### src/rtl/gates_pipe.sv
`default_nettype none
// ============================================================================
// Module      : gates_pipe
// Description : Two-stage pipelined bitwise logic unit. Applies one of seven
//               bitwise operations (AND, OR, NOT, NAND, NOR, XOR, XNOR) to two
//               WIDTH-bit operands selected by a per-transaction opcode.
//               Opcode 7 is illegal: it yields y=0, zero=1, err=1.
//               Valid/ready handshake on both sides, one result per cycle.
//
// Ports       : clk        - clock, rising-edge active
//               rst_n      - asynchronous active-low reset
//               in_valid   - operand/opcode presented
//               in_ready   - input accepted this cycle (combinational)
//               a, b       - operands (b ignored for NOT)
//               op         - opcode 0..7
//               out_valid  - result valid
//               out_ready  - consumer accepts result
//               y          - result
//               y_op       - opcode that produced y
//               zero       - y == 0
//               err        - opcode was 7
//               red_and/red_or/red_xor - reductions of y (only when
//                            GATES_PIPE_REDUCE_EN is defined)
//
// Options     : `define GATES_PIPE_REDUCE_EN to add the reduction outputs.
//
// Revision    : 1.0 - initial release
// ============================================================================
module gates_pipe #(
    parameter int WIDTH = 8
) (
    input  logic             clk,
    input  logic             rst_n,
    input  logic             in_valid,
    output logic             in_ready,
    input  logic [WIDTH-1:0] a,
    input  logic [WIDTH-1:0] b,
    input  logic [2:0]       op,
    output logic             out_valid,
    input  logic             out_ready,
`ifdef GATES_PIPE_REDUCE_EN
    output logic             red_and,
    output logic             red_or,
    output logic             red_xor,
`endif
    output logic [WIDTH-1:0] y,
    output logic [2:0]       y_op,
    output logic             zero,
    output logic             err
);

    localparam logic [2:0] c_OP_AND  = 3'd0;
    localparam logic [2:0] c_OP_OR   = 3'd1;
    localparam logic [2:0] c_OP_NOT  = 3'd2;
    localparam logic [2:0] c_OP_NAND = 3'd3;
    localparam logic [2:0] c_OP_NOR  = 3'd4;
    localparam logic [2:0] c_OP_XOR  = 3'd5;
    localparam logic [2:0] c_OP_XNOR = 3'd6;
    localparam logic [2:0] c_OP_ILL  = 3'd7;

    // Stage-1 (operand) registers
    logic             r_s1_valid;
    logic [WIDTH-1:0] r_s1_a;
    logic [WIDTH-1:0] r_s1_b;
    logic [2:0]       r_s1_op;

    // Stage-2 (result) registers
    logic             r_out_valid;
    logic [WIDTH-1:0] r_y;
    logic [2:0]       r_y_op;
    logic             r_zero;
    logic             r_err;

    logic             w_s1_adv;
    logic             w_s2_adv;
    logic [WIDTH-1:0] w_y;
    logic             w_zero;
    logic             w_err;

    // A stage may advance when it is empty or its downstream is advancing,
    // so bubbles collapse even while the consumer stalls.
    assign w_s2_adv = !r_out_valid || out_ready;
    assign w_s1_adv = !r_s1_valid || w_s2_adv;
    assign in_ready = w_s1_adv;

    always_comb begin
        w_y = '0;
        case (r_s1_op)
            c_OP_AND:  w_y = r_s1_a & r_s1_b;
            c_OP_OR:   w_y = r_s1_a | r_s1_b;
            c_OP_NOT:  w_y = ~r_s1_a;
            c_OP_NAND: w_y = ~(r_s1_a & r_s1_b);
            c_OP_NOR:  w_y = ~(r_s1_a | r_s1_b);
            c_OP_XOR:  w_y = r_s1_a ^ r_s1_b;
            c_OP_XNOR: w_y = ~(r_s1_a ^ r_s1_b);
            default:   w_y = '0;
        endcase
    end

    assign w_zero = (w_y == '0);
    assign w_err  = (r_s1_op == c_OP_ILL);

    always_ff @(posedge clk or negedge rst_n) begin
        if (!rst_n) begin
            r_s1_valid  <= 1'b0;
            r_s1_a      <= '0;
            r_s1_b      <= '0;
            r_s1_op     <= '0;
            r_out_valid <= 1'b0;
            r_y         <= '0;
            r_y_op      <= '0;
            r_zero      <= 1'b0;
            r_err       <= 1'b0;
        end else begin
            if (w_s1_adv) begin
                r_s1_valid <= in_valid;
                if (in_valid) begin
                    r_s1_a  <= a;
                    r_s1_b  <= b;
                    r_s1_op <= op;
                end
            end
            // Result payload only loads with a real transaction; a bubble
            // clears out_valid but leaves the last result visible.
            if (w_s2_adv) begin
                r_out_valid <= r_s1_valid;
                if (r_s1_valid) begin
                    r_y    <= w_y;
                    r_y_op <= r_s1_op;
                    r_zero <= w_zero;
                    r_err  <= w_err;
                end
            end
        end
    end

`ifdef GATES_PIPE_REDUCE_EN
    logic r_red_and;
    logic r_red_or;
    logic r_red_xor;

    // Illegal opcode gives w_y == 0, so all three reductions come out 0.
    always_ff @(posedge clk or negedge rst_n) begin
        if (!rst_n) begin
            r_red_and <= 1'b0;
            r_red_or  <= 1'b0;
            r_red_xor <= 1'b0;
        end else if (w_s2_adv && r_s1_valid) begin
            r_red_and <= &w_y;
            r_red_or  <= |w_y;
            r_red_xor <= ^w_y;
        end
    end

    assign red_and = r_red_and;
    assign red_or  = r_red_or;
    assign red_xor = r_red_xor;
`endif

    assign out_valid = r_out_valid;
    assign y         = r_y;
    assign y_op      = r_y_op;
    assign zero      = r_zero;
    assign err       = r_err;

endmodule
`default_nettype wire

### config.mk
export PLATFORM = asap7
export DESIGN_NAME = gates_pipe
export DESIGN_NICKNAME = d
export VERILOG_FILES = /design/src/rtl/gates_pipe.sv
export SDC_FILE = /design/constraint.sdc
export NUM_CORES = 1
export LEC_CHECK = 0
export ABC_AREA = 1
export BUFFER_PORTS_ARGS = -buffer_cell BUFx2_ASAP7_75t_R
export CAP_MARGIN = 0
export CELL_PAD_IN_SITES_DETAIL_PLACEMENT = 0
export CELL_PAD_IN_SITES_GLOBAL_PLACEMENT = 2
export CORE_ASPECT_RATIO = 2
export CORE_MARGIN = 2.5
export CORE_UTILIZATION = 35
export CORNER = BC
export CTS_CLUSTER_DIAMETER = 50
export DETAILED_ROUTE_END_ITERATION = 10
export PLACE_DENSITY = 0.77
export SYNTH_ARGS = -nofsm -noshare
export SYNTH_HDL_FRONTEND = slang
export SYNTH_SLANG_ARGS = --single-unit
### constraint.sdc
# times in ps, capacitances in fF
create_clock -name clk -period 190 [get_ports clk]
set_input_delay 28.5 -clock clk [delete_from_list [all_inputs] [get_ports clk]]
set_output_delay 28.5 -clock clk [all_outputs]
set_load 2 [all_outputs]
==> flow_summary.json, run 1 <==
{
  "ys_seq_elements": 34,
  "synthSimpleGateAreaFrac_pct": 39.2,
  "initial_utilization_pct": 36.1,
  "portBuffers": 37,
  "critPathKind": "flip-flop to flip-flop",
  "final_area_um2": 47.4,
  "grt_pass1_wl_um": 1190,
  "core_area_um2": 104,
  "diodes": 0,
  "holdWs_ps": 3.27,
  "wl_m3_um": 430,
  "rrSetupSlack_ps": 2,
  "switching_share_pct": 39.1,
  "worstPathMaxFanout": 6,
  "cts_buffer_depth": 2,
  "final-setup-viol-count": 0,
  "synthTopCellsByCount": "NAND2x1 (67), NOR2x1 (51), DFFASRHQNx1 (34)",
  "routed_wl_um": 735,
  "period_share_pct": 99.1,
  "crit_required_ps": 217,
  "first_pass_iters": 2,
  "p_switching_mw": 0.416,
  "post-route-min-period_ps": 188,
  "synth_comb_area_leader": "simple AND/OR/NAND/NOR gates",
  "grt-ovfl-total": 0,
  "synth_xor_area_share_pct": 3.44,
  "place_hpwl_um": 633,
  "rsz0062_at_grt": "true",
  "numCtsBuffers": 5,
  "ant_nets": 0,
  "peakVddDrop_mv": 5.09,
  "total_power_mw": 1.06,
  "drt_iter0_markers": 53,
  "grt_pass1_vias": 2407,
  "gp_congestion": 0.514,
  "hold_violations": 0,
  "syn2layout_area_growth_pct": 26.9,
  "cts_root_buffer": "BUFx4",
  "slew_headroom_pct": 64.7,
  "drv_cap": 0,
  "cp-end-kind": "flip-flop",
  "ys_seq_area_share_pct": 34.5,
  "synth_cells": 290,
  "clock-sinks": 34,
  "drc": 0,
  "seq_power_share_pct": 32.8,
  "arrival_ps": 215,
  "rr_endpoint": "zero",
  "vias": 2411,
  "die_y_um": 19.6,
  "hp-class": "primary input to async pin",
  "yosysWarnings": 1,
  "wl_per_cell_um": 1.49,
  "worstMarginPinSlew_ps": 113,
  "yosysMostFrequentCell": "NAND2x1",
  "cts_tree": "done",
  "synthTopCellsByArea": "DFFASRHQNx1 (35%), NAND2x1 (16%), NOR2x1 (12%)",
  "dpl_cell_area_um2": 44.6,
  "m2Wirelength_um": 222,
  "htree_levels": 2,
  "synth-compound-area-share_pct": 14.4,
  "clkTransAtPathRegs_ps": 16,
  "crit_start": "r_s1_op[0]",
  "wl_m4_um": 44,
  "finalMaxSlewViolations": 0,
  "netlist_area_um2": 37.3,
  "row_count": 53,
  "drive_above_1_share_pct": 31.3,
  "track_usage_pct": 3.91,
  "worst_r2r_path_depth": 11,
  "power_leakage_nw": 24.7,
  "die-area_um2": 241,
  "ioPinCount": 38,
  "outcome": "finished clean",
  "p_int_mw": 0.647,
  "power.density_nw_per_um2": 22400,
  "skew_ps": 2.77,
  "p_comb_share_pct": 46.8,
  "reg2reg_from": "r_s1_op[0]",
  "timing.fmax_mhz": 5310,
  "insertion_delay_ps": 41,
  "crit_path_end": "zero",
  "power_frac_clock_pct": 20.5,
  "crit_path_start_kind": "flip-flop",
  "syn_area_per_cell_um2": 0.129,
  "yosysTopAreaCell": "DFFASRHQNx1",
  "yosys.area.top_type_share_pct": 34.5,
  "grt_max_degree": 35,
  "fp.dieW_um": 12.3,
  "synthAdderAreaFrac_pct": 0,
  "routed_via_density": 4.89,
  "num-nets-final": 409,
  "async_flop_share_pct": 100,
  "synthFlopType": "DFFASRHQNx1",
  "synth_cell_type_count": 28
}
==> cell usage in the layout (no fill, tap or decap), drive strengths merged, types with 3 or more instances in the layout <==
master,n
NAND3,9
TIEHI,34
NOR3,5
DFFASRHQN,34
XNOR2,4
XOR2,4
AND2,6
AOI211,3
INV,31
AO21,18
BUF,78
OAI21,8
AND3,5
AOI21,6
NAND2,71
OA21,15
NOR2,54
==> routing by layer <==
| metal | part of all wire (%) | up-vias | global-route usage, % |
|---|---|---|---|
| M3 | 59 | 58 | 9.40 |
| M1 | - | 1056 | - |
| M5 | 5.0 | 0 | 1.68 |
| M4 | 6.0 | 25 | 1.38 |
| M6 | 0 | 0 | 0 |
| M2 | 30 | 1272 | 6.23 |
| M7 | 0 | - | 0 |
==> registers in the layout, summed over array words and instances (netlist names) <==
name / count
r_s1_valid: 1
r_s1_a: 8
r_s1_b: 8
zero: 1
y: 8
err: 1
r_s1_op: 3
y_op: 3
out_valid: 1
==> metrics by stage <==
stage / TNS (ps) / cells / utilization [%] / setup WS, ps
detailed placement: -1.29 / 465 / 43.1 / -1.29
CTS: 0 / 491 / 45.6 / 0.295
global placement: -0.494 / 465 / 43.1 / -0.494
finish: 0 / 493 / 45.8 / 1.65
global route: -7.19 / 493 / 45.8 / -7.19
floorplan: 0 / 323 / - / 5.56
==> worst max-delay path, stage by stage (launching register included) <==
cell	delay, ps
DFFASRHQNx1	44
BUFx6f	19
INVx8	7
NOR2x2	14
BUFx6f	19
NAND3x1	10
NAND2x1	9
NOR2x1	13
NAND2x2	8
NOR2x1	9
NAND2x1	8
OAI21x1	9
==> repair_timing <==
item	CTS	global route
pin swaps	3	3
hold buffers	15	0
endpoints found under the hold margin	15	0
endpoints found under the setup margin	2	2
resized for setup	4	0
setup buffers	3	2
cloned	0	0
==> kinds of logic after synthesis <==
logic type                count (synthesis)
AOI/OAI and AO/OA                        51
buffers and inverters                    45
other                                     1
DFF                                      34
and+or+nand+nor                         151
xor gates and xnor gates                  8
==> how the worst min path moves through the flow <==
stage / from / end / slack (ps)
4_1_cts: out_ready / out_valid / 4
6_report: rst_n / y_op[2] / 3
3_3_place_gp: out_ready / out_valid / 38
5_1_grt: out_ready / out_valid / 3
2_1_floorplan: rst_n / err / 12
3_5_place_dp: out_ready / out_valid / 38
==> cell type report <==
cell class / instances / area [um^2]
Clock buffer: 8 / 0.991
Fill cell: 631 / 56.1
Inverter: 31 / 1.52
Multi-Input combinational cell: 210 / 21.5
Sequential cell: 34 / 12.9
Tap cell: 106 / 3.09
Tie cell: 34 / 1.49
Timing Repair Buffer: 70 / 5.95
==> power groups by stage <==
| stage | registers [mW] | logic [mW] | clock network [mW] |
|---|---|---|---|
| finish | 0.348 | 0.497 | 0.218 |
| CTS | 0.351 | 0.503 | 0.226 |
| global placement | 0.355 | 0.485 | 0 |
| floorplan | 0.344 | 0.407 | 0 |
| detailed placement | 0.356 | 0.486 | 0 |
| global route | 0.353 | 0.527 | 0.231 |
No activity file was read; power rests on OpenSTA's default activity.
==> run 2: changes to the inputs <==
CTS_BUF_LIST = BUFx16f_ASAP7_75t_R   (was not set)
==> flow_summary.json, run 2 (synthesized netlist as in run 1, its figures left out) <==
{
  "critPathKind": "flip-flop to flip-flop",
  "crit_top_cell": "NAND2x1",
  "die-area_um2": 241,
  "finalSetupTns_ps": 0,
  "vias": 2328,
  "worstPathMaxFanout": 6,
  "top_usage_layer": "M3",
  "place_hpwl_um": 633,
  "hp-class": "primary input to flip-flop",
  "grt-ovfl-total": 0,
  "min_from": "out_ready",
  "placed_cells": 465,
  "grt_pass1_wl_um": 1180,
  "clkTransAtPathRegs_ps": 8,
  "insertion_delay_ps": 32,
  "diodes": 0,
  "track_usage_pct": 3.89,
  "arrival_ps": 204,
  "p_switching_mw": 0.442,
  "row_count": 53,
  "num-nets-final": 392,
  "seq_power_share_pct": 29.3,
  "ant_nets": 0,
  "power.density_nw_per_um2": 25600,
  "worstMarginPinSlew_ps": 114,
  "cts_root_buffer": "BUFx16f",
  "portBuffers": 37,
  "grt_max_degree": 35,
  "routed_wl_um": 733,
  "max_stage_delay_ps": 41,
  "timing.fmax_mhz": 5340,
  "wl_per_cell_um": 1.54,
  "final-setup-viol-count": 0,
  "reg2reg_from": "r_s1_op[0]",
  "die_y_um": 19.6,
  "grtUsagem2_pct": 6.26,
  "switching_share_pct": 36.8,
  "period_share_pct": 98.5,
  "pre_cts_slack_ps": -1.29,
  "numCtsBuffers": 5,
  "drv_cap": 0,
  "layoutNonFillerInstCount": 476,
  "core_area_um2": 104,
  "rrSetupSlack_ps": 3,
  "crit_path_start_kind": "flip-flop",
  "cp-end-kind": "flip-flop",
  "drt_iter0_markers": 42,
  "final_area_um2": 46.9,
  "final_common_cell": "NAND2x1",
  "rsz0062_at_grt": "true",
  "fp.dieW_um": 12.3,
  "gp_congestion": 0.514,
  "p_comb_share_pct": 40.7,
  "slew_headroom_pct": 64.5,
  "syn2layout_area_growth_pct": 25.6,
  "postLayoutSetupSlackWorst_ps": 2.84,
  "outcome": "finished clean",
  "drc": 0,
  "dpl_cell_area_um2": 44.6,
  "htree_levels": 2,
  "skew_ps": 2.15,
  "drive_above_1_share_pct": 27.8,
  "peakVddDrop_mv": 5.89,
  "critPathBufInv": 3,
  "hold_violations": 0,
  "grtUsagem3_pct": 9.25,
  "power_frac_clock_pct": 30.0,
  "routed_via_density": 4.89,
  "total_power_mw": 1.20,
  "crit_required_ps": 207,
  "cp_top_family": "simple AND/OR/NAND/NOR gates",
  "path_cells": "BUFx6f -> INVx8 -> NOR2x2 -> BUFx6f -> NAND3x1 -> NAND2x1 -> NOR2x1 -> NAND2x1 -> NOR2x1 -> NAND2x1 -> OAI21x1",
  "grt_pass1_vias": 2339,
  "power_leakage_nw": 24.8,
  "clock-sinks": 34,
  "worst_r2r_path_depth": 11,
  "cpMaxStageDelayCell": "DFFASRHQNx1",
  "final_cell_mix": "NAND2x1 (65), NOR2x1 (50), BUFx2 (37)",
  "cts_tree": "done",
  "finalMaxSlewViolations": 0,
  "ioPinCount": 38,
  "use_m4_pct": 1.30,
  "rr_endpoint": "zero",
  "n_fill_cell": 630,
  "initial_utilization_pct": 36.1,
  "p_int_mw": 0.758,
  "cts_buffer_depth": 2,
  "hold_end": "out_valid",
  "hold_depth": 2,
  "first_pass_iters": 2,
  "post-route-min-period_ps": 187
}
==> run 2: cell count changes in the layout (fill, tap and decap cells not counted), moves of 2 or more <==
cell     previous run  this run
INVx2               0         2
BUFx3               8         6
BUFx2              53        37
BUFx4               5         0
BUFx16f             0         5
==> run 2: per-layer routing <==
metal,up-vias,wire (um)
M5,0,41
M4,27,34
M1,1022,-
M6,0,0
M7,-,0
M3,49,423
M2,1230,233
==> run 2: how the worst max path moves through the flow <==
stage | start | end | slack (ps) | cells past startpoint
global placement | r_s1_op[0] | zero | -0.5 | 11
detailed placement | r_s1_op[0] | zero | -1 | 10
CTS | r_s1_op[1] | zero | 0.7 | 11
finish | r_s1_op[0] | zero | 3 | 11
floorplan | r_s1_op[0] | zero | 6 | 10
global route | r_s1_op[0] | zero | -6 | 11
==> run 2: layout make-up <==
class	instances	area, um^2	share of cell area (%)
clock buffer	5	1.60	3.42
timing repair buffer	53	4.68	9.98
tap	106	3.09	6.59
clock inverter	3	0.160	0.342
inverter	31	1.52	3.23
sequential	34	12.9	27.5
tie	34	1.49	3.17
multi-input combinational	210	21.5	45.8
==> run 2: what timing repair did <==
action | 4_1_cts | 5_1_grt
setup endpoints to repair | 1 | 1
gates resized for setup | 4 | 0
hold buffers | 0 | 0
pin swaps | 2 | 2
setup buffers | 2 | 1
==> run 2: through the flow <==
step	utilization (%)	hold WS, ps
CTS	45.2	2.62
detailed placement	43.1	38.2
global route	45.3	3.32
floorplan	-	11.6
global placement	43.1	37.7
finish	45.3	4.72
==> run 2: power by group through the flow <==
stage,Combinational (mW),Sequential [mW],Clock (mW)
floorplan,0.407,0.344,0
global placement,0.485,0.355,0
detailed placement,0.486,0.356,0
CTS,0.495,0.353,0.368
global route,0.518,0.356,0.375
finish,0.489,0.352,0.360
==> run 3: changes to the inputs <==
RECOVER_POWER = 100   (was not set)
==> flow_summary.json, run 3 (synthesized netlist as in run 1, its figures left out) <==
{
  "cp-end-kind": "flip-flop",
  "drive_above_1_share_pct": 27.8,
  "drt_iter0_markers": 42,
  "diodes": 0,
  "post-route-min-period_ps": 187,
  "die_y_um": 19.6,
  "postLayoutSetupSlackWorst_ps": 2.84,
  "cts_tree": "done",
  "crit_path_start_kind": "flip-flop",
  "final-setup-viol-count": 0,
  "die-area_um2": 241,
  "crit_required_ps": 207,
  "hold_depth": 2,
  "vias": 2328,
  "pre_cts_slack_ps": -1.29,
  "cts_root_buffer": "BUFx16f",
  "hp-class": "primary input to flip-flop",
  "dpl_cell_area_um2": 44.6,
  "htree_levels": 2,
  "ant_nets": 0,
  "cts_buffer_depth": 2,
  "finalMaxSlewViolations": 0,
  "grt_max_degree": 35,
  "gp_congestion": 0.514,
  "final_cell_mix": "NAND2x1 (65), NOR2x1 (50), BUFx2 (39)",
  "place_hpwl_um": 633,
  "clock-sinks": 34,
  "track_usage_pct": 3.89,
  "final_area_um2": 46.8,
  "holdWs_ps": 4.72,
  "routed_wl_um": 733,
  "num-nets-final": 392,
  "wl_m4_um": 34,
  "m2Wirelength_um": 233,
  "period_share_pct": 98.5,
  "clkTransAtPathRegs_ps": 8,
  "power_leakage_nw": 24.7,
  "worst_r2r_path_depth": 11,
  "ioPinCount": 38,
  "rsz0062_at_grt": "true",
  "grt_pass1_wl_um": 1180,
  "rrSetupSlack_ps": 3,
  "fp.dieW_um": 12.3,
  "arrival_ps": 204,
  "worstMarginPinSlew_ps": 113,
  "portBuffers": 37,
  "initial_utilization_pct": 36.1,
  "numCtsBuffers": 5,
  "routed_via_density": 4.89,
  "timing.fmax_mhz": 5340,
  "cts_hold_buffers": 0,
  "first_pass_iters": 2,
  "outcome": "finished clean",
  "final_common_cell": "NAND2x1",
  "wl_per_cell_um": 1.54,
  "row_count": 53,
  "critPathKind": "flip-flop to flip-flop",
  "hold_violations": 0,
  "drv_cap": 0,
  "skew_ps": 2.15,
  "drc": 0,
  "power.density_nw_per_um2": 25600,
  "worstPathMaxFanout": 6,
  "core_area_um2": 104,
  "slew_headroom_pct": 64.5,
  "wl_m3_um": 423,
  "insertion_delay_ps": 32,
  "grt_pass1_vias": 2339,
  "grt-ovfl-total": 0,
  "syn2layout_area_growth_pct": 25.4,
  "peakVddDrop_mv": 5.89,
  "finalSetupTns_ps": 0
}
[run 3: cell types whose count changed in the layout (fill, tap and decap cells not counted)]
cell    previous run  this run
BUFx3              6         5
BUFx6f            10         9
BUFx2             37        39
[run 3: power breakdown]
group / leakage (nW) / total, mW / switching, mW / internal (mW)
combinational: 19.0 / 0.488 / 0.272 / 0.216
clock: 1.71 / 0.360 / 0.117 / 0.243
sequential: 4.01 / 0.352 / 0.0537 / 0.298
[run 3: final cells by class]
class | count | area (um^2)
fill | 630 | 56.7
multi-input combinational | 210 | 21.5
sequential | 34 | 12.9
timing repair buffer | 53 | 4.59
tap | 106 | 3.09
clock buffer | 5 | 1.60
inverter | 31 | 1.52
tie | 34 | 1.49
clock inverter | 3 | 0.160
[run 3: worst paths after layout]
path                       startpoint         to
min in group asynchronous       rst_n    y_op[2]
setup / recovery           r_s1_op[0]       zero
max in group asynchronous       rst_n  r_s1_b[6]
hold / removal              out_ready  out_valid
setup reg to reg           r_s1_op[0]       zero
hold reg to reg            r_s1_valid  out_valid
[run 3: through the flow]
| step | cells | total power [mW] | util, % |
|---|---|---|---|
| detailed placement | 465 | 0.842 | 43.1 |
| CTS | 475 | 1.22 | 45.2 |
| global placement | 465 | 0.840 | 43.1 |
| finish | 476 | 1.20 | 45.2 |
| floorplan | 323 | 0.751 | - |
| global route | 476 | 1.25 | 45.2 |
[run 3: layer usage]
layer  part of all wire (%)  GRT usage [%]  vias to the layer above
M5                      5.6           1.84                        0
M7                        0              0                        -
M2                       32           6.26                     1230
M1                        -              -                     1022
M6                        0              0                        0
M4                      4.6           1.30                       27
M3                       58           9.25                       49
[run 3: repair_timing]
action | CTS | global route
resized for setup | 4 | 0
setup endpoints to repair | 1 | 1
gates cloned | 0 | 0
setup buffers | 2 | 1
pin swaps | 2 | 2
[run 3: worst max-delay path, stage by stage (launching register included)]
cell and delay, ps:
DFFASRHQNx1 41, BUFx6f 19, INVx8 8, NOR2x2 14, BUFx6f 19, NAND3x1 10, NAND2x1 10, NOR2x1 10
NAND2x1 10, NOR2x1 10, NAND2x1 8, OAI21x1 9
